This design was run with a modified .lib file in place of the original IHP SG13G2 PDK's. Gate delays, capacitances and power were changed (see the excerpt below), so these are not the results of the original IHP SG13G2. The PDK's .lef, .gds and wire RC files are unchanged.

<file path="config.mk">
export PLATFORM = ihp-sg13g2
export DESIGN_NAME = hamming_secded_decoder
export DESIGN_NICKNAME = d
export VERILOG_FILES = /design/src/rtl/hamming_pkg.sv /design/src/rtl/hamming_syndrome.sv /design/src/rtl/hamming_secded_decoder.sv
export SDC_FILE = /design/constraint.sdc
export NUM_CORES = 1
export LEC_CHECK = 0
export BUFFER_PORTS_ARGS = -buffer_cell sg13g2_buf_4
export CAP_MARGIN = 25
export CORE_ASPECT_RATIO = 1.25
export CORE_UTILIZATION = 55
export CTS_CLUSTER_SIZE = 6
export DETAILED_ROUTE_END_ITERATION = 10
export LIB_FILES = /design/modified/sg13g2_stdcell_typ_1p20V_25C.lib
export PLACE_DENSITY = 0.86
export SYNTH_ARGS = -nofsm -noshare
export SYNTH_HDL_FRONTEND = slang
export SYNTH_SLANG_ARGS = --single-unit
</file>
<file path="constraint.sdc">
create_clock -name clk -period 1.5 [get_ports clk]
set_input_delay 0 -clock clk [delete_from_list [all_inputs] [get_ports clk]]
set_output_delay 0 -clock clk [all_outputs]
set_load 0.02 [all_outputs]
</file>
<file path="src/rtl/hamming_pkg.sv">
// Shared definitions for the extended-Hamming (SECDED) encoder/decoder family:
// position-map helpers and the error classification enum.
package hamming_pkg;

  typedef enum logic [1:0] {CLEAN, CORR, UNCORR} err_class_t;

  function automatic bit is_pow2(input int pos);
    return (pos > 0) && ((pos & (pos - 1)) == 0);
  endfunction

  function automatic int par_bits_for(input int data_w);
    int p;
    p = 1;
    while ((1 << p) < data_w + p + 1) p++;
    return p;
  endfunction

  // Data bit index carried at a non-parity position: count data slots below it.
  function automatic int data_idx(input int pos);
    int idx;
    idx = 0;
    for (int k = 1; k < pos; k++) begin
      if (!is_pow2(k)) idx++;
    end
    return idx;
  endfunction

endpackage

</file>
<file path="src/rtl/hamming_syndrome.sv">
// Combinational syndrome and overall-parity generator for an extended-Hamming codeword.
module hamming_syndrome
  import hamming_pkg::*;
#(
  parameter int CODE_W = 8,
  parameter int PAR_W  = 3
) (
  input  logic [CODE_W-1:0] code_i,
  output logic [PAR_W-1:0]  syndrome_o,
  output logic              ovp_o
);

  always_comb begin
    syndrome_o = '0;
    for (int pos = 1; pos < CODE_W; pos++) begin
      if (code_i[pos]) syndrome_o = syndrome_o ^ PAR_W'(pos);
    end
  end

  assign ovp_o = ^code_i;

endmodule

</file>
<file path="src/rtl/hamming_secded_decoder.sv">
// Two-stage pipelined SECDED decoder on a valid/ready stream, with saturating
// corrected/uncorrectable word counters.
module hamming_secded_decoder
  import hamming_pkg::*;
#(
  parameter int DATA_W = 4,
  parameter int PAR_W  = 3,
  parameter int CNT_W  = 8,
  localparam int CODE_W = DATA_W + PAR_W + 1
) (
  input  logic              clk,
  input  logic              rst_n,
  input  logic              in_valid,
  output logic              in_ready,
  input  logic [CODE_W-1:0] code_in,
  output logic              out_valid,
  input  logic              out_ready,
  output logic [DATA_W-1:0] data_out,
  output logic              err_corr,
  output logic              err_uncorr,
  output logic [PAR_W-1:0]  err_pos,
  output logic [CNT_W-1:0]  cnt_corr,
  output logic [CNT_W-1:0]  cnt_uncorr,
  input  logic              cnt_clr
);

  if ((1 << PAR_W) < CODE_W) begin : g_bad_par_w
    $error("PAR_W too small: 2**PAR_W must be >= DATA_W+PAR_W+1");
  end

  logic [PAR_W-1:0] syn_c;
  logic             ovp_c;

  hamming_syndrome #(.CODE_W(CODE_W), .PAR_W(PAR_W)) u_syndrome (
    .code_i     (code_in),
    .syndrome_o (syn_c),
    .ovp_o      (ovp_c)
  );

  logic              s1_valid_q;
  logic [CODE_W-1:0] s1_code_q;
  logic [PAR_W-1:0]  s1_syn_q;
  logic              s1_ovp_q;
  logic              s2_valid_q;
  logic [DATA_W-1:0] data_q;
  logic              corr_q, uncorr_q;
  logic [PAR_W-1:0]  pos_q;
  logic [CNT_W-1:0]  cnt_corr_q, cnt_corr_d, cnt_uncorr_q, cnt_uncorr_d;

  logic s1_load, s2_load, out_hs;
  assign s2_load  = !s2_valid_q || out_ready;
  assign s1_load  = !s1_valid_q || s2_load;
  assign in_ready = s1_load;
  assign out_hs   = s2_valid_q && out_ready;

  err_class_t        cls_d;
  logic [CODE_W-1:0] fixed_d;
  logic [DATA_W-1:0] data_d;

  // A syndrome beyond the last position with odd overall parity cannot be a single flip.
  always_comb begin
    cls_d   = CLEAN;
    fixed_d = s1_code_q;
    if (s1_ovp_q) begin
      if (32'(s1_syn_q) < CODE_W) begin
        cls_d   = CORR;
        fixed_d = s1_code_q ^ (CODE_W'(1) << s1_syn_q);
      end else begin
        cls_d = UNCORR;
      end
    end else if (s1_syn_q != '0) begin
      cls_d = UNCORR;
    end
  end

  for (genvar gi = 1; gi < CODE_W; gi++) begin : g_extract
    if (!is_pow2(gi)) begin : g_data
      assign data_d[data_idx(gi)] = fixed_d[gi];
    end
  end

  always_comb begin
    cnt_corr_d   = cnt_corr_q;
    cnt_uncorr_d = cnt_uncorr_q;
    if (cnt_clr) begin
      cnt_corr_d   = '0;
      cnt_uncorr_d = '0;
    end else if (out_hs) begin
      if (corr_q && cnt_corr_q != '1)     cnt_corr_d   = cnt_corr_q + CNT_W'(1);
      if (uncorr_q && cnt_uncorr_q != '1) cnt_uncorr_d = cnt_uncorr_q + CNT_W'(1);
    end
  end

  always_ff @(posedge clk) begin
    if (!rst_n) begin
      s1_valid_q   <= 1'b0;
      s1_code_q    <= '0;
      s1_syn_q     <= '0;
      s1_ovp_q     <= 1'b0;
      s2_valid_q   <= 1'b0;
      data_q       <= '0;
      corr_q       <= 1'b0;
      uncorr_q     <= 1'b0;
      pos_q        <= '0;
      cnt_corr_q   <= '0;
      cnt_uncorr_q <= '0;
    end else begin
      if (s1_load) begin
        s1_valid_q <= in_valid;
        if (in_valid) begin
          s1_code_q <= code_in;
          s1_syn_q  <= syn_c;
          s1_ovp_q  <= ovp_c;
        end
      end
      if (s2_load) begin
        s2_valid_q <= s1_valid_q;
        if (s1_valid_q) begin
          data_q   <= data_d;
          corr_q   <= (cls_d == CORR);
          uncorr_q <= (cls_d == UNCORR);
          pos_q    <= s1_syn_q;
        end
      end
      cnt_corr_q   <= cnt_corr_d;
      cnt_uncorr_q <= cnt_uncorr_d;
    end
  end

  assign out_valid  = s2_valid_q;
  assign data_out   = data_q;
  assign err_corr   = corr_q;
  assign err_uncorr = uncorr_q;
  assign err_pos    = pos_q;
  assign cnt_corr   = cnt_corr_q;
  assign cnt_uncorr = cnt_uncorr_q;

endmodule
</file>
<file path="ihp-sg13g2_excerpts/config.mk">
# From ihp-sg13g2/config.mk (excerpt)
# The design's config.mk overrides what is set with ?=.
export DONT_USE_CELLS += \
sg13g2_lgcp_1 \
sg13g2_sighold \
sg13g2_slgcp_1 \
sg13g2_dfrbp_2
export CORE_MARGIN ?= 17.5
export PLACE_DENSITY ?= 0.65
export MIN_ROUTING_LAYER    ?= Metal2
export MAX_ROUTING_LAYER    ?= Metal5
</file>
<file path="ihp-sg13g2_excerpts/tech.lef">
# From ihp-sg13g2/lef/sg13g2_tech.lef (excerpt)
LAYER Metal1
  TYPE ROUTING ;
  DIRECTION HORIZONTAL ;
  PITCH 0.42 ;
  WIDTH 0.16 ;
END Metal1
LAYER Metal2
  TYPE ROUTING ;
  DIRECTION VERTICAL ;
  PITCH 0.48 ;
  WIDTH 0.20 ;
END Metal2
LAYER Metal3
  TYPE ROUTING ;
  DIRECTION HORIZONTAL ;
  PITCH 0.42 ;
  WIDTH 0.20 ;
END Metal3
LAYER Metal4
  TYPE ROUTING ;
  DIRECTION VERTICAL ;
  PITCH 0.48 ;
  WIDTH 0.20 ;
END Metal4
LAYER Metal5
  TYPE ROUTING ;
  DIRECTION HORIZONTAL ;
  PITCH 0.42 ;
  WIDTH 0.20 ;
END Metal5
# From ihp-sg13g2/lef/sg13g2_stdcell.lef (excerpt)
SITE CoreSite
  CLASS CORE ;
  SIZE 0.48 BY 3.78 ;
END CoreSite
</file>
<file path="ihp-sg13g2_excerpts/setRC.tcl">
# From ihp-sg13g2/setRC.tcl (excerpt)
# kohm/um and pF/um, for estimates until the routed wires are extracted.
set_layer_rc -layer Metal2 -resistance 2.53519E-03 -capacitance 1.69121E-04
set_layer_rc -layer Metal3 -resistance 1.54329E-03 -capacitance 1.82832E-04
set_layer_rc -layer Metal4 -resistance 6.31424E-04 -capacitance 1.66454E-04
set_layer_rc -layer Metal5 -resistance 6.84051E-04 -capacitance 8.57431E-05
set_wire_rc -signal -resistance 2.07259E-03 -capacitance 1.73072E-04
set_wire_rc -clock -resistance 2.48603E-03 -capacitance 1.44812E-04
</file>
<file path="ihp-sg13g2_excerpts/modified/cells.lib">
/* Modified .lib (not the original IHP SG13G2 values) */
/* An excerpt, not the whole library; the values are the modified ones that the flow read. Cells:
   for some kinds of gate, the type with the most total area after synthesis of run 1. Some cells of
   the worst setup path after layout of run 1 are included. Delay tables are given for some arcs of
   that path, cut to the rows and columns near its slews and loads. The other tables are samples,
   cut to their first index points. Everything else is left out. */
/* /design/modified/sg13g2_stdcell_typ_1p20V_25C.lib (modified) */
library (sg13g2_stdcell_typ_1p20V_25C) {
  delay_model : table_lookup;
  capacitive_load_unit (1,pf);
  leakage_power_unit : "1pW";
  time_unit : "1ns";
  voltage_unit : "1V";
  input_threshold_pct_fall : 50;
  input_threshold_pct_rise : 50;
  nom_voltage : 1.2;
  output_threshold_pct_fall : 50;
  output_threshold_pct_rise : 50;
  slew_lower_threshold_pct_fall : 20;
  slew_lower_threshold_pct_rise : 20;
  slew_upper_threshold_pct_fall : 80;
  slew_upper_threshold_pct_rise : 80;
  power_lut_template (POWER_7x7ds1) {
    variable_1 : input_transition_time;
    variable_2 : total_output_net_capacitance;
  }
  lu_table_template (TIMING_DELAY_7x7ds1) {
    variable_1 : input_net_transition;
    variable_2 : total_output_net_capacitance;
  }
  power_lut_template (passive_POWER_7x1ds1) {
    variable_1 : input_transition_time;
  }
  cell (sg13g2_a21oi_1) {
    area : 9.072;
    cell_leakage_power : 106.464;
    pin (Y) {
      direction : "output";
      function : "!((A1*A2)+B1)";
      timing () {
        related_pin : "A2";
        timing_sense : negative_unate;
        timing_type : combinational;
        cell_fall (TIMING_DELAY_7x7ds1) {
          index_1 ("0.0186, 0.0966, 0.174");
          index_2 ("0.001, 0.0234");
          values ( \
            "0.0515972, 0.163127", \
            "0.0855797, 0.207188", \
            "0.107918, 0.245349" \
          );
        }
      }
      internal_power () {
        related_pin : "B1";
        rise_power (POWER_7x7ds1) {
          index_1 ("0.0186, 0.0966, 0.174");
          index_2 ("0.001, 0.0234");
          values ( \
            "0.00374813, 0.00449596", \
            "0.00364878, 0.00408002", \
            "0.00390616, 0.00395208" \
          );
        }
      }
    }
    pin (A1) {
      direction : "input";
      capacitance : 0.00358656;
    }
    pin (A2) {
      direction : "input";
      capacitance : 0.00362889;
    }
    pin (B1) {
      direction : "input";
      capacitance : 0.00342517;
    }
  }
  cell (sg13g2_and2_1) {
    area : 9.072;
    cell_leakage_power : 137.61;
    pin (X) {
      direction : "output";
      function : "(A*B)";
    }
    pin (A) {
      direction : "input";
      capacitance : 0.00236458;
    }
    pin (B) {
      direction : "input";
      capacitance : 0.00235859;
    }
  }
  cell (sg13g2_and3_1) {
    area : 12.7008;
    pin (X) {
      direction : "output";
      function : "(A*B*C)";
      timing () {
        related_pin : "B";
        timing_sense : positive_unate;
        timing_type : combinational;
        cell_rise (TIMING_DELAY_7x7ds1) {
          index_1 ("0.0186, 0.0966");
          index_2 ("0.001, 0.0234, 0.039");
          values ( \
            "0.116944, 0.205995, 0.258039", \
            "0.153142, 0.243043, 0.295131" \
          );
        }
      }
    }
    pin (A) {
      direction : "input";
      capacitance : 0.00235822;
    }
    pin (B) {
      direction : "input";
      capacitance : 0.0023384;
    }
    pin (C) {
      direction : "input";
      capacitance : 0.00234591;
    }
  }
  cell (sg13g2_and4_1) {
    area : 14.5152;
    pin (X) {
      direction : "output";
      function : "(A*B*C*D)";
      timing () {
        related_pin : "C";
        timing_sense : positive_unate;
        timing_type : combinational;
        cell_rise (TIMING_DELAY_7x7ds1) {
          index_1 ("0.0186, 0.0966, 0.174");
          index_2 ("0.001, 0.0234");
          values ( \
            "0.160099, 0.258293", \
            "0.193502, 0.292037", \
            "0.218962, 0.318851" \
          );
        }
      }
    }
    pin (A) {
      direction : "input";
      capacitance : 0.00220389;
    }
    pin (B) {
      direction : "input";
      capacitance : 0.00232108;
    }
    pin (C) {
      direction : "input";
      capacitance : 0.00231681;
    }
    pin (D) {
      direction : "input";
      capacitance : 0.00232421;
    }
  }
  cell (sg13g2_buf_1) {
    area : 7.2576;
    cell_leakage_power : 113.627;
    pin (X) {
      direction : "output";
      function : "A";
      timing () {
        related_pin : "A";
        timing_sense : positive_unate;
        timing_type : combinational;
        cell_rise (TIMING_DELAY_7x7ds1) {
          index_1 ("0.0186, 0.0966");
          index_2 ("0.0234, 0.039");
          values ( \
            "0.103784, 0.143002", \
            "0.134305, 0.173588" \
          );
        }
      }
    }
    pin (A) {
      direction : "input";
      capacitance : 0.00217285;
    }
  }
  cell (sg13g2_dfrbpq_1) {
    area : 48.9888;
    cell_leakage_power : 525.831;
    pin (Q) {
      direction : "output";
      function : "IQ";
      timing () {
        related_pin : "CLK";
        timing_sense : non_unate;
        timing_type : rising_edge;
        cell_rise (TIMING_DELAY_7x7ds1) {
          index_1 ("0.0186, 0.0966");
          index_2 ("0.001, 0.0234, 0.039, 0.0648");
          values ( \
            "0.196953, 0.279161, 0.333739, 0.424295", \
            "0.244293, 0.327225, 0.381949, 0.472054" \
          );
        }
      }
    }
    pin (CLK) {
      direction : "input";
      capacitance : 0.00373907;
      internal_power () {
        rise_power (passive_POWER_7x1ds1) {
          index_1 ("0.0186, 0.0966");
          values ( \
            "0.0143608, 0.0138587" \
          );
        }
      }
    }
    pin (D) {
      direction : "input";
      capacitance : 0.00191649;
    }
    pin (RESET_B) {
      direction : "input";
      capacitance : 0.00686699;
    }
    ff (IQ,IQN) {
      clear : "RESET_B'";
      clocked_on : "CLK";
      next_state : "D";
    }
  }
  cell (sg13g2_inv_1) {
    area : 5.4432;
    cell_leakage_power : 98.915;
    pin (Y) {
      direction : "output";
      function : "!(A)";
      timing () {
        related_pin : "A";
        timing_sense : negative_unate;
        timing_type : combinational;
        cell_rise (TIMING_DELAY_7x7ds1) {
          index_1 ("0.0186, 0.0966, 0.174");
          index_2 ("0.001, 0.0234, 0.039");
          values ( \
            "0.0135727, 0.056032, 0.0845704", \
            "0.02629, 0.0840701, 0.113746", \
            "0.0326431, 0.10628, 0.139416" \
          );
        }
      }
    }
    pin (A) {
      direction : "input";
      capacitance : 0.0028101;
    }
  }
  cell (sg13g2_mux2_1) {
    area : 18.144;
    cell_leakage_power : 315.314;
    pin (X) {
      direction : "output";
      function : "(!S*A0)+(S*A1)";
      timing () {
        related_pin : "A0";
        timing_sense : positive_unate;
        timing_type : combinational;
        cell_rise (TIMING_DELAY_7x7ds1) {
          index_1 ("0.0186, 0.0966, 0.174");
          index_2 ("0.001, 0.0234");
          values ( \
            "0.0598771, 0.1134", \
            "0.0867929, 0.140568", \
            "0.105109, 0.159561" \
          );
        }
      }
    }
    pin (A0) {
      direction : "input";
      capacitance : 0.00258591;
    }
    pin (A1) {
      direction : "input";
      capacitance : 0.00268269;
    }
    pin (S) {
      direction : "input";
      capacitance : 0.00469679;
    }
  }
  cell (sg13g2_nand2_1) {
    area : 7.2576;
    cell_leakage_power : 67.4338;
    pin (Y) {
      direction : "output";
      function : "!(A*B)";
      timing () {
        related_pin : "A";
        timing_sense : negative_unate;
        timing_type : combinational;
        cell_rise (TIMING_DELAY_7x7ds1) {
          index_1 ("0.0186, 0.0966, 0.174");
          index_2 ("0.001, 0.0234");
          values ( \
            "0.0281703, 0.107707", \
            "0.0541949, 0.160596", \
            "0.0671823, 0.202502" \
          );
        }
      }
    }
    pin (A) {
      direction : "input";
      capacitance : 0.00265506;
    }
    pin (B) {
      direction : "input";
      capacitance : 0.00273987;
    }
  }
  cell (sg13g2_nor3_1) {
    area : 9.072;
    cell_leakage_power : 96.9858;
    pin (Y) {
      direction : "output";
      function : "!(A+B+C)";
      timing () {
        related_pin : "B";
        timing_sense : negative_unate;
        timing_type : combinational;
        cell_rise (TIMING_DELAY_7x7ds1) {
          index_1 ("0.0186, 0.0966");
          index_2 ("0.001, 0.0234, 0.039");
          values ( \
            "0.0499302, 0.189115, 0.28485", \
            "0.067538, 0.209226, 0.305218" \
          );
        }
      }
      internal_power () {
        related_pin : "C";
        rise_power (POWER_7x7ds1) {
          index_1 ("0.0186, 0.0966, 0.174");
          index_2 ("0.001, 0.0234");
          values ( \
            "0.00687704, 0.00763352", \
            "0.00656452, 0.00713685", \
            "0.00683716, 0.00700775" \
          );
        }
      }
    }
    pin (A) {
      direction : "input";
      capacitance : 0.00289054;
    }
    pin (B) {
      direction : "input";
      capacitance : 0.00290137;
    }
    pin (C) {
      direction : "input";
      capacitance : 0.00278281;
    }
  }
  cell (sg13g2_o21ai_1) {
    area : 9.072;
    cell_leakage_power : 112.71;
    pin (Y) {
      direction : "output";
      function : "!((A1+A2)*B1)";
      timing () {
        related_pin : "A1";
        timing_sense : negative_unate;
        timing_type : combinational;
        cell_rise (TIMING_DELAY_7x7ds1) {
          index_1 ("0.0186, 0.0966, 0.174");
          index_2 ("0.001, 0.0234, 0.039");
          values ( \
            "0.0648363, 0.216918, 0.321054", \
            "0.0924879, 0.248351, 0.352762", \
            "0.110467, 0.275252, 0.380045" \
          );
        }
      }
    }
    pin (A1) {
      direction : "input";
      capacitance : 0.00448416;
    }
    pin (A2) {
      direction : "input";
      capacitance : 0.004443;
    }
    pin (B1) {
      direction : "input";
      capacitance : 0.00426881;
    }
  }
  cell (sg13g2_tiehi) {
    area : 7.2576;
    cell_leakage_power : 91.1638;
    pin (L_HI) {
      direction : "output";
      function : "1";
    }
  }
  cell (sg13g2_xnor2_1) {
    area : 14.5152;
    cell_leakage_power : 183.081;
    pin (Y) {
      direction : "output";
      function : "!(A^B)";
      timing () {
        related_pin : "A";
        timing_sense : non_unate;
        timing_type : combinational;
        cell_rise (TIMING_DELAY_7x7ds1) {
          index_1 ("0.0186, 0.0966");
          index_2 ("0.001, 0.0234");
          values ( \
            "0.0500444, 0.171502", \
            "0.0753828, 0.201096" \
          );
        }
      }
    }
    pin (A) {
      direction : "input";
      capacitance : 0.00528448;
    }
    pin (B) {
      direction : "input";
      capacitance : 0.00478301;
    }
  }
}
</file>
Results with the modified .lib:
### The excerpt's cells in the synthesized netlist of run 1

Cells by type
* dfrbpq_1: number 35, area of all instances 1714.6 µm²
* nor3_1: number 27, area of all instances 244.9 µm²
* a21oi_1: number 22, area of all instances 199.6 µm²
* xnor2_1: number 8, area of all instances 116.1 µm²
* and2_1: number 12, area of all instances 108.9 µm²
* mux2_1: number 6, area of all instances 108.9 µm²
* nand2_1: number 12, area of all instances 87.1 µm²
* and3_1: number 5, area of all instances 63.5 µm²
* inv_1: number 11, area of all instances 59.9 µm²
* and4_1: number 4, area of all instances 58.1 µm²
* buf_1: number 6, area of all instances 43.5 µm²
* o21ai_1: number 3, area of all instances 27.2 µm²
* tiehi: number 1, area of all instances 7.3 µm²
* types not in the excerpt (9): number 48, area of all instances 448.2 µm²
* all cells: number 200, area of all instances 3287.7 µm²

### Slew, load and delay along the final worst setup path of run 1

Extracted parasitics: loads include the wires, and delays are computed at the effective capacitance, not at the whole load.

* path type: reg2reg
* launch clock arrival: 0.2056 ns

Arc by arc
* dfrbpq_1: timing arc CLK->Q, transitions rise->rise, wire delay to the input 0.0000 ns, input slew 0.0414 ns, load 0.0317 pF, cell delay 0.3222 ns
* and4_1: timing arc C->X, transitions rise->rise, wire delay to the input 0.0002 ns, input slew 0.1688 ns, load 0.0068 pF, cell delay 0.2430 ns
* buf_1: timing arc A->X, transitions rise->rise, wire delay to the input 0.0000 ns, input slew 0.0625 ns, load 0.0234 pF, cell delay 0.1209 ns
* and3_1: timing arc B->X, transitions rise->rise, wire delay to the input 0.0001 ns, input slew 0.0915 ns, load 0.0119 pF, cell delay 0.1944 ns
* a21oi_1: timing arc A2->Y, transitions rise->fall, wire delay to the input 0.0001 ns, input slew 0.0773 ns, load 0.0049 pF, cell delay 0.0980 ns
* nor3_1: timing arc B->Y, transitions fall->rise, wire delay to the input 0.0000 ns, input slew 0.0784 ns, load 0.0048 pF, cell delay 0.0873 ns

* arrival time: 1.2720 ns
* required time: 1.5432 ns
* slack: 0.2712 ns

Results with the modified .lib:
==> metrics.sh, run 1 <==
RUN_STATUS='complete, no violations'
CLOCK_LATENCY_NS=0.21
NUMBER_OF_ENDPOINTS_WITH_NEGATIVE_HOLD_SLACK_IN_THE_FINAL_REPORT=0
MIN_PERIOD_NS=1.23
SYNTH_SEQUENTIAL_AREA_RATIO=0.522
FIN_SKEW_NS=0.00492
GRT_START_MAX_NET_PINS=9
NUM_ANTENNA_CELLS=0
NETLIST_TOP_CELLS_AREA='sg13g2_dfrbpq_1, sg13g2_nor3_1, sg13g2_a21oi_1'
ITERATION_COUNT_OF_THE_INITIAL_DETAILED_ROUTING_PASS=4
HOLD_PATH_CLASS='in2reg'
CRITPATHMAXFANOUT=8
FINAL_NETS=301
NUMBER_OF_ANTENNA_VIOLATIONS_AT_THE_FIRST_CHECK_IN_GLOBAL_ROUTING=0
DETAILED_PLACE_HPWL_UM=4290
VIAS_PER_CELL=5.17
SLEW_VIOL_FINAL=0
RSZ0062_AT_GRT='no'
TIGHTESTPINTRANSITION_NS=0.276
DRCVIOLATIONCOUNT=0
DIE_H_UM=121
GLOBALROUTEOVERFLOWTOTAL=0
YS_FF_LATCH=35
REQUIRED_NS=1.54
INITIAL_CORE_UTIL=0.576
NETLIST_INSTANCES=200
YS.WARNINGS.COUNT=1
GRT_PASS1_WL_UM=9120
VDD_IR_DROP_MAX_V=0.00324
QUANTITY_OF_I_O_BUFFERS_INSERTED_ON_PORTS=39
SYN_AVG_CELL_AREA_SQ_UM=16.4
POST_SYNTH_INSTANCE_AREA_SQ_UM=3290
HOLDWS_NS=0.0177
ROUTED_LENGTH_ON_METAL2_UM=3360
GRTUSAGETOTAL=0.0688
CTS_MADE_BUFFERS=9
CTS.SINK_COUNT=35
DRIVE_GT1_FRAC=0.186
FP.DIEAREA_SQ_UM=12600
DRT_ITER0_DRC=76
CRIT_TYPE='reg2reg'
FLOORPLAN.CORE_AREA_SQ_UM=5710
NUMBER_OF_MAX_FANOUT_VIOLATIONS_IN_THE_FINAL_REPORT=0
ARRIVAL_NS=1.27
ACHIEVABLE-FREQUENCY_GHz=0.814
METAL4_LENGTH_UM=41
SETUP_TNS_NS=0
CLOCKROOTBUFFER='sg13g2_buf_4'
SYNTH_TOP_CELL_BY_AREA='sg13g2_dfrbpq_1'
FILLERS=258
NUM_ROWS=22
NUM_TAP_CELLS=0
REPORT.FINAL.SETUP_VIOL=0
POSTROUTEANTENNANETS=0
MAXCAPVIOLCOUNT=0
FINALWEIGHTEDCONGESTION=0.505
HTREE_NUM_LEVELS=3
NUM_IO_PINS=40
CLOCK_TREE_FROM_TRITONCTS='built'
STARTPOINT_TYPES='flop'
LKG_PWR_uW=0.142
ROUTED_WIRELENGTH_UM=5530
WL_METAL3_UM=2130
DR_TOTAL_VIAS=1504
POWER.DENSITY_nW_PER_UM2=613
PATH_CLK_SLEW_NS=0.04
CRITPATHCAPTURETYPE='flop'
DIE-WIDTH_UM=104
FF_LATCH_AREA_SQ_UM=1710
MIN_PERIOD_OVER_PERIOD=0.819
SYNTHDOMINANTCELLAREASHARE=0.522
FIRST_GLOBAL_VIAS=1504
AREAGROWTHSYNTHTOFINISH_PCT=32.4
POST_DRT_WL_PER_CELL_UM=19.0
POSTCTSSETUPREPAIRBUFS=0
MAX-SLEW-MARGIN-REL=0.890
CLOCKBUFFERDEPTH=2
FOOTPRINT_OF_THE_MULTI_INPUT_GATES_SQ_UM=1450
SYNTH_CELL_TYPES=22
==> synthesized netlist by cell type (all sizes together) <==
master,instances
dfrbpq,35
mux2,6
nor2b,17
and4,4
nor3,27
nand4,3
xor2,4
xnor2,8
tiehi,1
and2,13
a21oi,22
and3,5
inv,11
o21ai,3
nor2,14
nand3,4
nand2b,3
buf,7
nand3b,1
nand2,12
==> flip-flops by register name, indices dropped and copies added (netlist names), 3 cells and up <==
register / cells
data_out: 4
cnt_corr: 8
s1_syn_q: 3
s1_code_q: 4
cnt_uncorr: 8
err_pos: 3
==> critical path: stages, from the launching register on <==
cell,delay (ns)
sg13g2_dfrbpq_1,0.32
sg13g2_and4_1,0.24
sg13g2_buf_1,0.12
sg13g2_and3_1,0.19
sg13g2_a21oi_1,0.10
sg13g2_nor3_1,0.09
==> placed cells by master, fill, tap and decap left out <==
cell type              n
sg13g2_nand3_1         4
sg13g2_xnor2_1         8
sg13g2_nor3_1         27
sg13g2_dlygate4sd3_1   3
sg13g2_nand4_1         3
sg13g2_and2_2          1
sg13g2_tiehi          35
sg13g2_nand2_1        12
sg13g2_buf_1           8
sg13g2_nand2b_1        3
sg13g2_mux2_1          6
sg13g2_and2_1         12
sg13g2_xor2_1          4
sg13g2_nor2b_1        17
sg13g2_buf_4          53
sg13g2_nand3b_1        1
sg13g2_and4_1          4
sg13g2_o21ai_1         3
sg13g2_a21oi_1        22
sg13g2_inv_1          11
sg13g2_dfrbpq_1       35
sg13g2_and3_1          5
sg13g2_nor2_1         14
==> through the flow <==
| stage | area [sq um] | total power, uW | instances | util | worst slack (ns) |
|---|---|---|---|---|---|
| 4_1_cts | 4340 | 2680 | 290 | 0.760 | 0.274 |
| 5_1_grt | 4350 | 2750 | 291 | 0.763 | 0.157 |
| 6_report | 4350 | 2670 | 291 | 0.763 | 0.271 |
| 3_5_place_dp | 4100 | 1940 | 274 | 0.718 | 0.294 |
| 3_3_place_gp | 4100 | 1930 | 274 | 0.718 | 0.334 |
| 2_1_floorplan | 3530 | 1870 | 234 | - | 0.198 |
==> path summary, 6_finish.rpt <==
| path | from | slack [ns] | end | cells after the start |
|---|---|---|---|---|
| setup / recovery | out_valid | 0.27 | cnt_corr[5] | 5 |
| hold / removal | code_in[7] | 0.02 | s1_code_q[7] | 3 |
| setup reg to reg | out_valid | 0.27 | cnt_corr[5] | 5 |
| hold reg to reg | data_out[1] | 0.33 | data_out[1] | 2 |
==> report_power, final <==
part	switching [uW]	internal, uW
Sequential	21.1	1690
Combinational	82.5	133
Clock	256	482
==> area by class of cell <==
type | instances | share of cell area
repair buffers | 50 | 0.155
inverters | 11 | 0.0138
tie cells | 35 | 0.0584
clock buffers | 14 | 0.0467
multi-input cells | 146 | 0.333
flip-flops and latches | 35 | 0.394
==> kinds of logic after synthesis <==
group | after synthesis | share of synthesized area
AOI/OAI and AO/OA | 25 | 0.0690
xor gates and xnor gates | 12 | 0.0530
buffers and inverters | 18 | 0.0359
DFF | 35 | 0.522
muxes | 6 | 0.0331
other | 1 | 0.00221
and+or+nand+nor | 103 | 0.285
==> routing by layer <==
layer   GRT usage  vias to the layer above  share of wire
Metal5          0                        -              0
Metal1          -                      852              -
Metal4          0                        0         0.0074
Metal3     0.0918                       15           0.38
Metal2      0.199                      637           0.61
==> timing repair <==
action	in CTS	in global routing
hold buffers	2	1
endpoints found under the hold margin	2	1
setup endpoints to repair	0	0
resized for setup	0	0
No activity file was read; power rests on OpenSTA's default activity.
==> run 2, diff against run 1 <==
--- a/config.mk
+++ b/config.mk
@@ -8,11 +8,11 @@
 export BUFFER_PORTS_ARGS = -buffer_cell sg13g2_buf_4
 export CAP_MARGIN = 25
 export CORE_ASPECT_RATIO = 1.25
-export CORE_UTILIZATION = 55
+export CORE_UTILIZATION = 49
 export CTS_CLUSTER_SIZE = 6
 export DETAILED_ROUTE_END_ITERATION = 10
 export LIB_FILES = /design/modified/sg13g2_stdcell_typ_1p20V_25C.lib
-export PLACE_DENSITY = 0.86
+export PLACE_DENSITY = 0.81
 export SYNTH_ARGS = -nofsm -noshare
 export SYNTH_HDL_FRONTEND = slang
 export SYNTH_SLANG_ARGS = --single-unit
==> constraint.sdc (replaced) <==
create_clock -name clk -period 1.1 [get_ports clk]
set_input_delay 0 -clock clk [delete_from_list [all_inputs] [get_ports clk]]
set_output_delay 0 -clock clk [all_outputs]
set_load 0.02 [all_outputs]
Results with the modified .lib:
==> run 2 against run 1 <==
  * Combinational power grew 40%
  * Sequential share of layout area shrank 1.2 points
  * First-iteration DRC count grew 20%
  * Die area grew 8.4%
  * Power grew 38%
  * Register-to-register slack lost 0.23 ns
  * Core utilization shrank 5.1 points
  * Clock-buffer cell count grew 2
  * Worst hold slack lost 0.0063 ns
  * Fmax grew 16%
  * Routed wire length grew 10%
  * Critical path type unchanged
  * Critical endpoint is now cnt_corr[6]
  * Largest cell class unchanged
  * Largest power group unchanged
  * Highest routed layer unchanged
==> metrics.sh, run 2 (same netlist as run 1, synthesis figures left out) <==
SETUP_SLACK_NS=0.0396
NUM_IO_PINS=40
QUANTITY_OF_I_O_BUFFERS_INSERTED_ON_PORTS=39
MAX-SLEW-MARGIN-REL=0.927
WL_METAL3_UM=2250
REQUIRED_NS=1.14
FIRST_GLOBAL_VIAS=1584
CRIT_TYPE='reg2reg'
ACHIEVABLE-FREQUENCY_GHz=0.943
GRTUSAGETOTAL=0.0645
DP_SLACK_NS=0.0175
GRT_START_MAX_NET_PINS=9
AREAGROWTHSYNTHTOFINISH_PCT=37.3
MOSTFREQUENTLAYOUTCELLS='sg13g2_buf_4, sg13g2_tiehi, sg13g2_dfrbpq_1'
TOP_LAYER_USED='Metal4'
DIE_H_UM=127
DRT_ITER0_DRC=91
MIN_PERIOD_NS=1.06
POSTPLACECELLAREA_SQ_UM=4190
PATH_CLK_SLEW_NS=0.04
CTS.SINK_COUNT=35
ROUTED_LENGTH_ON_METAL2_UM=3710
DIE-WIDTH_UM=108
FINAL_INSTANCE_AREA_SQ_UM=4510
LKG_PWR_uW=0.194
TIGHTESTPINTRANSITION_NS=0.184
NUMBER_OF_ENDPOINTS_WITH_NEGATIVE_HOLD_SLACK_IN_THE_FINAL_REPORT=0
CLOCKROOTBUFFER='sg13g2_buf_4'
ITERATION_COUNT_OF_THE_INITIAL_DETAILED_ROUTING_PASS=4
MIN_PERIOD_OVER_PERIOD=0.964
NUMBER_OF_ANTENNA_VIOLATIONS_AT_THE_FIRST_CHECK_IN_GLOBAL_ROUTING=0
DRIVE_GT1_FRAC=0.206
SLEW_VIOL_FINAL=0
FINAL_NETS=319
POWER.DENSITY_nW_PER_UM2=817
DR_TOTAL_VIAS=1588
MAXCAPVIOLCOUNT=0
DETAILED_PLACE_HPWL_UM=4840
HTREE_NUM_LEVELS=3
FP.DIEAREA_SQ_UM=13700
POSTLAYOUTCOREUTIL=0.712
CLOCK_TREE_FROM_TRITONCTS='built'
FILLERS=302
METAL4_LENGTH_UM=114
RUN_STATUS='complete, no violations'
NUM_ANTENNA_CELLS=0
INITIAL_CORE_UTIL=0.518
RSZ0062_AT_GRT='yes'
ROUTED_WIRELENGTH_UM=6080
FLOORPLAN.CORE_AREA_SQ_UM=6340
CLOCK_LATENCY_NS=0.20
VIAS_PER_CELL=5.11
DRCVIOLATIONCOUNT=0
ARRIVAL_NS=1.10
REPORT.FINAL.SETUP_VIOL=0
CTS_MADE_BUFFERS=9
FINAL_COMMON_CELL='sg13g2_buf_4'
POSTROUTEANTENNANETS=0
CRITPATHMAXFANOUT=5
VDD_IR_DROP_MAX_V=0.00890
NUM_TAP_CELLS=0
STARTPOINT_TYPES='flop'
POST_DRT_WL_PER_CELL_UM=19.5
HOLD_PATH_CLASS='in2reg'
GRT_PASS1_WL_UM=9800
FIN_SKEW_NS=0.00385
NUM_ROWS=23
NUMBER_OF_MAX_FANOUT_VIOLATIONS_IN_THE_FINAL_REPORT=0
CLOCKBUFFERDEPTH=2
GLOBALROUTEOVERFLOWTOTAL=0
FINALWEIGHTEDCONGESTION=0.498
CRITPATHCAPTURETYPE='flop'
## run 2: cell count changes in the layout (fill, tap and decap cells not counted), moves of 3 or more
| cell | previous run | this run |
|---|---|---|
| sg13g2_dfrbpq_2 | 0 | 5 |
| sg13g2_buf_1 | 8 | 25 |
| sg13g2_buf_2 | 0 | 3 |
| sg13g2_dfrbpq_1 | 35 | 30 |
## run 2: path summary, 6_finish.rpt
| kind | start | end | slack, ns | cells past startpoint |
|---|---|---|---|---|
| max | out_valid | cnt_corr[6] | 0.04 | 5 |
| max reg2reg | out_valid | cnt_corr[6] | 0.04 | 5 |
| min reg2reg | data_out[3] | data_out[3] | 0.33 | 2 |
| min | code_in[6] | s1_code_q[6] | 0.01 | 3 |
## run 2: stage by stage
step / std cells / hold slack [ns] / total power (uW) / TNS (ns)
after global placement: 286 / 0.191 / 2640 / 0
after CTS: 305 / 0.00521 / 3700 / 0
final: 311 / 0.0115 / 3690 / 0
after floorplan: 234 / 0.119 / 2550 / -0.383
after global routing: 311 / 0.00497 / 3790 / -0.0985
after detailed placement: 286 / 0.192 / 2650 / 0
## run 2: routing by layer
layer | vias to the layer above | track usage
Metal5 | - | 0
Metal4 | 0 | 0
Metal3 | 27 | 0.0828
Metal2 | 674 | 0.193
Metal1 | 887 | -
## run 2: cell type report
| type | instances | area, sq um | area share |
|---|---|---|---|
| Sequential cell | 35 | 1720 | 0.382 |
| Multi-Input combinational cell | 146 | 1450 | 0.322 |
| Timing Repair Buffer | 68 | 807 | 0.179 |
| Tie cell | 35 | 254 | 0.0563 |
| Clock buffer | 16 | 218 | 0.0482 |
| Inverter | 11 | 59.9 | 0.0133 |
## run 2: timing repair
| item | CTS | global route |
|---|---|---|
| endpoints found under the hold margin | 5 | 0 |
| endpoints found under the setup margin | 1 | 9 |
| hold buffers | 2 | 0 |
| gates resized for setup | 0 | 5 |
| setup buffers | 1 | 6 |
| pin swaps | 0 | 3 |
## run 2: critical path, stage by stage, from the launching register on
cell and delay [ns]:
sg13g2_dfrbpq_2 0.26, sg13g2_and4_1 0.21, sg13g2_nand4_1 0.16, sg13g2_buf_2 0.11
sg13g2_and2_1 0.09, sg13g2_nor3_1 0.07
## run 2: where the power goes
| part | internal (uW) | switching, uW |
|---|---|---|
| Sequential | 2310 | 27.7 |
| Clock | 687 | 365 |
| Combinational | 186 | 117 |
| Total | 3180 | 509 |
==> run 3, diff against run 2 <==
--- a/config.mk
+++ b/config.mk
@@ -12,7 +12,8 @@
 export CTS_CLUSTER_SIZE = 6
 export DETAILED_ROUTE_END_ITERATION = 10
 export LIB_FILES = /design/modified/sg13g2_stdcell_typ_1p20V_25C.lib
-export PLACE_DENSITY = 0.81
+export PLACE_DENSITY = 0.76
+export REMOVE_ABC_BUFFERS = 1
 export SYNTH_ARGS = -nofsm -noshare
 export SYNTH_HDL_FRONTEND = slang
 export SYNTH_SLANG_ARGS = --single-unit
Results with the modified .lib:
==> run 3 against run 2 <==
  * Cell count rose by 0.32%
  * Fmax rose by 1.4%
  * Core utilization fell by 0.057 points
  * Via count fell by 2.7%
  * First-iteration DRC count fell by 41%
  * Critical path type unchanged
  * Critical endpoint is now cnt_uncorr[4]
  * Highest routed layer unchanged
==> metrics.sh, run 3 (same netlist as run 1, synthesis figures left out) <==
RUN_STATUS='complete, no violations'
MOSTFREQUENTLAYOUTCELLS='sg13g2_buf_4, sg13g2_tiehi, sg13g2_dfrbpq_1'
VIAS_PER_CELL=4.95
STARTPOINT_TYPES='flop'
NUMBER_OF_MAX_FANOUT_VIOLATIONS_IN_THE_FINAL_REPORT=0
PATH_CELLS='buf_2, nand4_1, buf_1, nor3_1, and2_1, nor3_1'
FILLERS=325
MAXCAPVIOLCOUNT=0
HOLD_PATH_CLASS='in2reg'
QUANTITY_OF_I_O_BUFFERS_INSERTED_ON_PORTS=39
NUM_ROWS=23
INITIAL_CORE_UTIL=0.518
MIN_PERIOD_NS=1.05
HOLDPATHSTAGES=3
SLEW_VIOL_FINAL=0
DR_TOTAL_VIAS=1545
SETUP_TNS_NS=0
NUMBER_OF_ENDPOINTS_WITH_NEGATIVE_HOLD_SLACK_IN_THE_FINAL_REPORT=0
CLOCKROOTBUFFER='sg13g2_buf_4'
MAX-SLEW-MARGIN-REL=0.892
LKG_PWR_uW=0.184
GRT_START_MAX_NET_PINS=9
POSTPLACECELLAREA_SQ_UM=4250
POSTLAYOUTCOREUTIL=0.711
AREAGROWTHSYNTHTOFINISH_PCT=37.2
POWER.DENSITY_nW_PER_UM2=805
REQUIRED_NS=1.15
NUMBER_OF_ANTENNA_VIOLATIONS_AT_THE_FIRST_CHECK_IN_GLOBAL_ROUTING=0
RR_ENDPOINT='cnt_uncorr[4]'
POST_DRT_WL_PER_CELL_UM=18.1
GRTUSAGETOTAL=0.0621
FLOORPLAN.CORE_AREA_SQ_UM=6340
FIN_SKEW_NS=0.00177
TIGHTESTPINTRANSITION_NS=0.272
GLOBALROUTEOVERFLOWTOTAL=0
DIE-WIDTH_UM=108
NUM_IO_PINS=40
DIE_H_UM=127
CRITPATHCAPTURETYPE='flop'
ITERATION_COUNT_OF_THE_INITIAL_DETAILED_ROUTING_PASS=4
DETAILED_PLACE_HPWL_UM=4460
PATH_CLK_SLEW_NS=0.04
DRCVIOLATIONCOUNT=0
REPORT.FINAL.SETUP_VIOL=0
WORST-R2R-CELL-COUNT=6
CLOCK_LATENCY_NS=0.19
FINAL_INSTANCE_AREA_SQ_UM=4510
MIN-DELAY-START='code_in[7]'
DP_SLACK_NS=0.0529
CRIT_TYPE='reg2reg'
NUM_ANTENNA_CELLS=0
POSTROUTEANTENNANETS=0
CRITPATHMAXFANOUT=5
FINALWEIGHTEDCONGESTION=0.498
NUM_TAP_CELLS=0
DRT_ITER0_DRC=54
ACHIEVABLE-FREQUENCY_GHz=0.956
CLOCK_TREE_FROM_TRITONCTS='built'
SETUP.REG_TO_REG.WORST_SLACK_NS=0.05
FP.DIEAREA_SQ_UM=13700
P_TOTAL_uW=3630
VDD_IR_DROP_MAX_V=0.00942
WHS_ENDPOINT='s1_code_q[7]'
TIMING.RR.START='out_valid'
MIN_PERIOD_OVER_PERIOD=0.951
GRT_PASS1_WL_UM=9290
FINAL_COMMON_CELL='sg13g2_buf_4'
FINAL_NETS=322
SETUP_SLACK_NS=0.0544
ARRIVAL_NS=1.10
DRIVE_GT1_FRAC=0.196
CELL_WITH_THE_BIGGEST_INDIVIDUAL_DELAY_ON_THE_CRITICAL_PATH='sg13g2_dfrbpq_2'
HTREE_NUM_LEVELS=3
CRITICAL-PATH-MAX-STAGE-DELAY_NS=0.25
CTS.SINK_COUNT=35
ROUTED_WIRELENGTH_UM=5640
CTS_MADE_BUFFERS=9
FIRST_GLOBAL_VIAS=1585
CLOCKBUFFERDEPTH=2
CPMOSTUSEDCELL='sg13g2_nor3_1'
run 3: worst max path at each step:
stage,from,to,slack [ns],cells after the start
floorplan,out_valid,s1_code_q[3],-0.20,4
global placement,out_valid,cnt_uncorr[4],0.06,6
detailed placement,out_valid,cnt_uncorr[4],0.05,6
CTS,out_valid,s1_code_q[6],0.03,4
global route,out_valid,cnt_uncorr[4],-0.009,6
finish,out_valid,cnt_uncorr[4],0.05,6
run 3: critical path, delay by kind of cell, from the launching register on:
kind,cells,cell delay (ns)
DFF,1,0.25
and+or+nand+nor,4,0.44
buffers and inverters,2,0.22
run 3: layer usage:
metal | vias up | wire length [um] | global-route usage
Metal3 | 17 | 2270 | 0.0884
Metal5 | - | 0 | 0
Metal1 | 891 | - | -
Metal4 | 0 | 81 | 0
Metal2 | 637 | 3290 | 0.173
run 3: what timing repair did:
item | CTS | global route
gates resized for setup | 0 | 5
setup endpoints to repair | 0 | 19
endpoints found under the hold margin | 1 | 0
hold buffers | 1 | 0
setup buffers | 0 | 3
run 3: cell type report:
| type | count | area, sq um | area share |
|---|---|---|---|
| multi-input cells | 146 | 1460 | 0.325 |
| inverters | 11 | 59.9 | 0.0133 |
| clock buffers | 14 | 203 | 0.0451 |
| repair buffers | 71 | 813 | 0.180 |
| tie cells | 35 | 254 | 0.0563 |
| flip-flops and latches | 35 | 1720 | 0.381 |
run 3: metrics by stage:
stage,cells,hold slack (ns)
after global routing,312,0.00247
after detailed placement,294,0.195
after CTS,309,0.00189
after global placement,294,0.184
after floorplan,227,0.0849
final,312,0.0148
run 3: where the power goes:
group / switching, uW / total (uW) / internal [uW]
Clock: 341 / 999 / 658
Combinational: 115 / 300 / 185
Sequential: 24.5 / 2330 / 2310
Total: 481 / 3630 / 3150
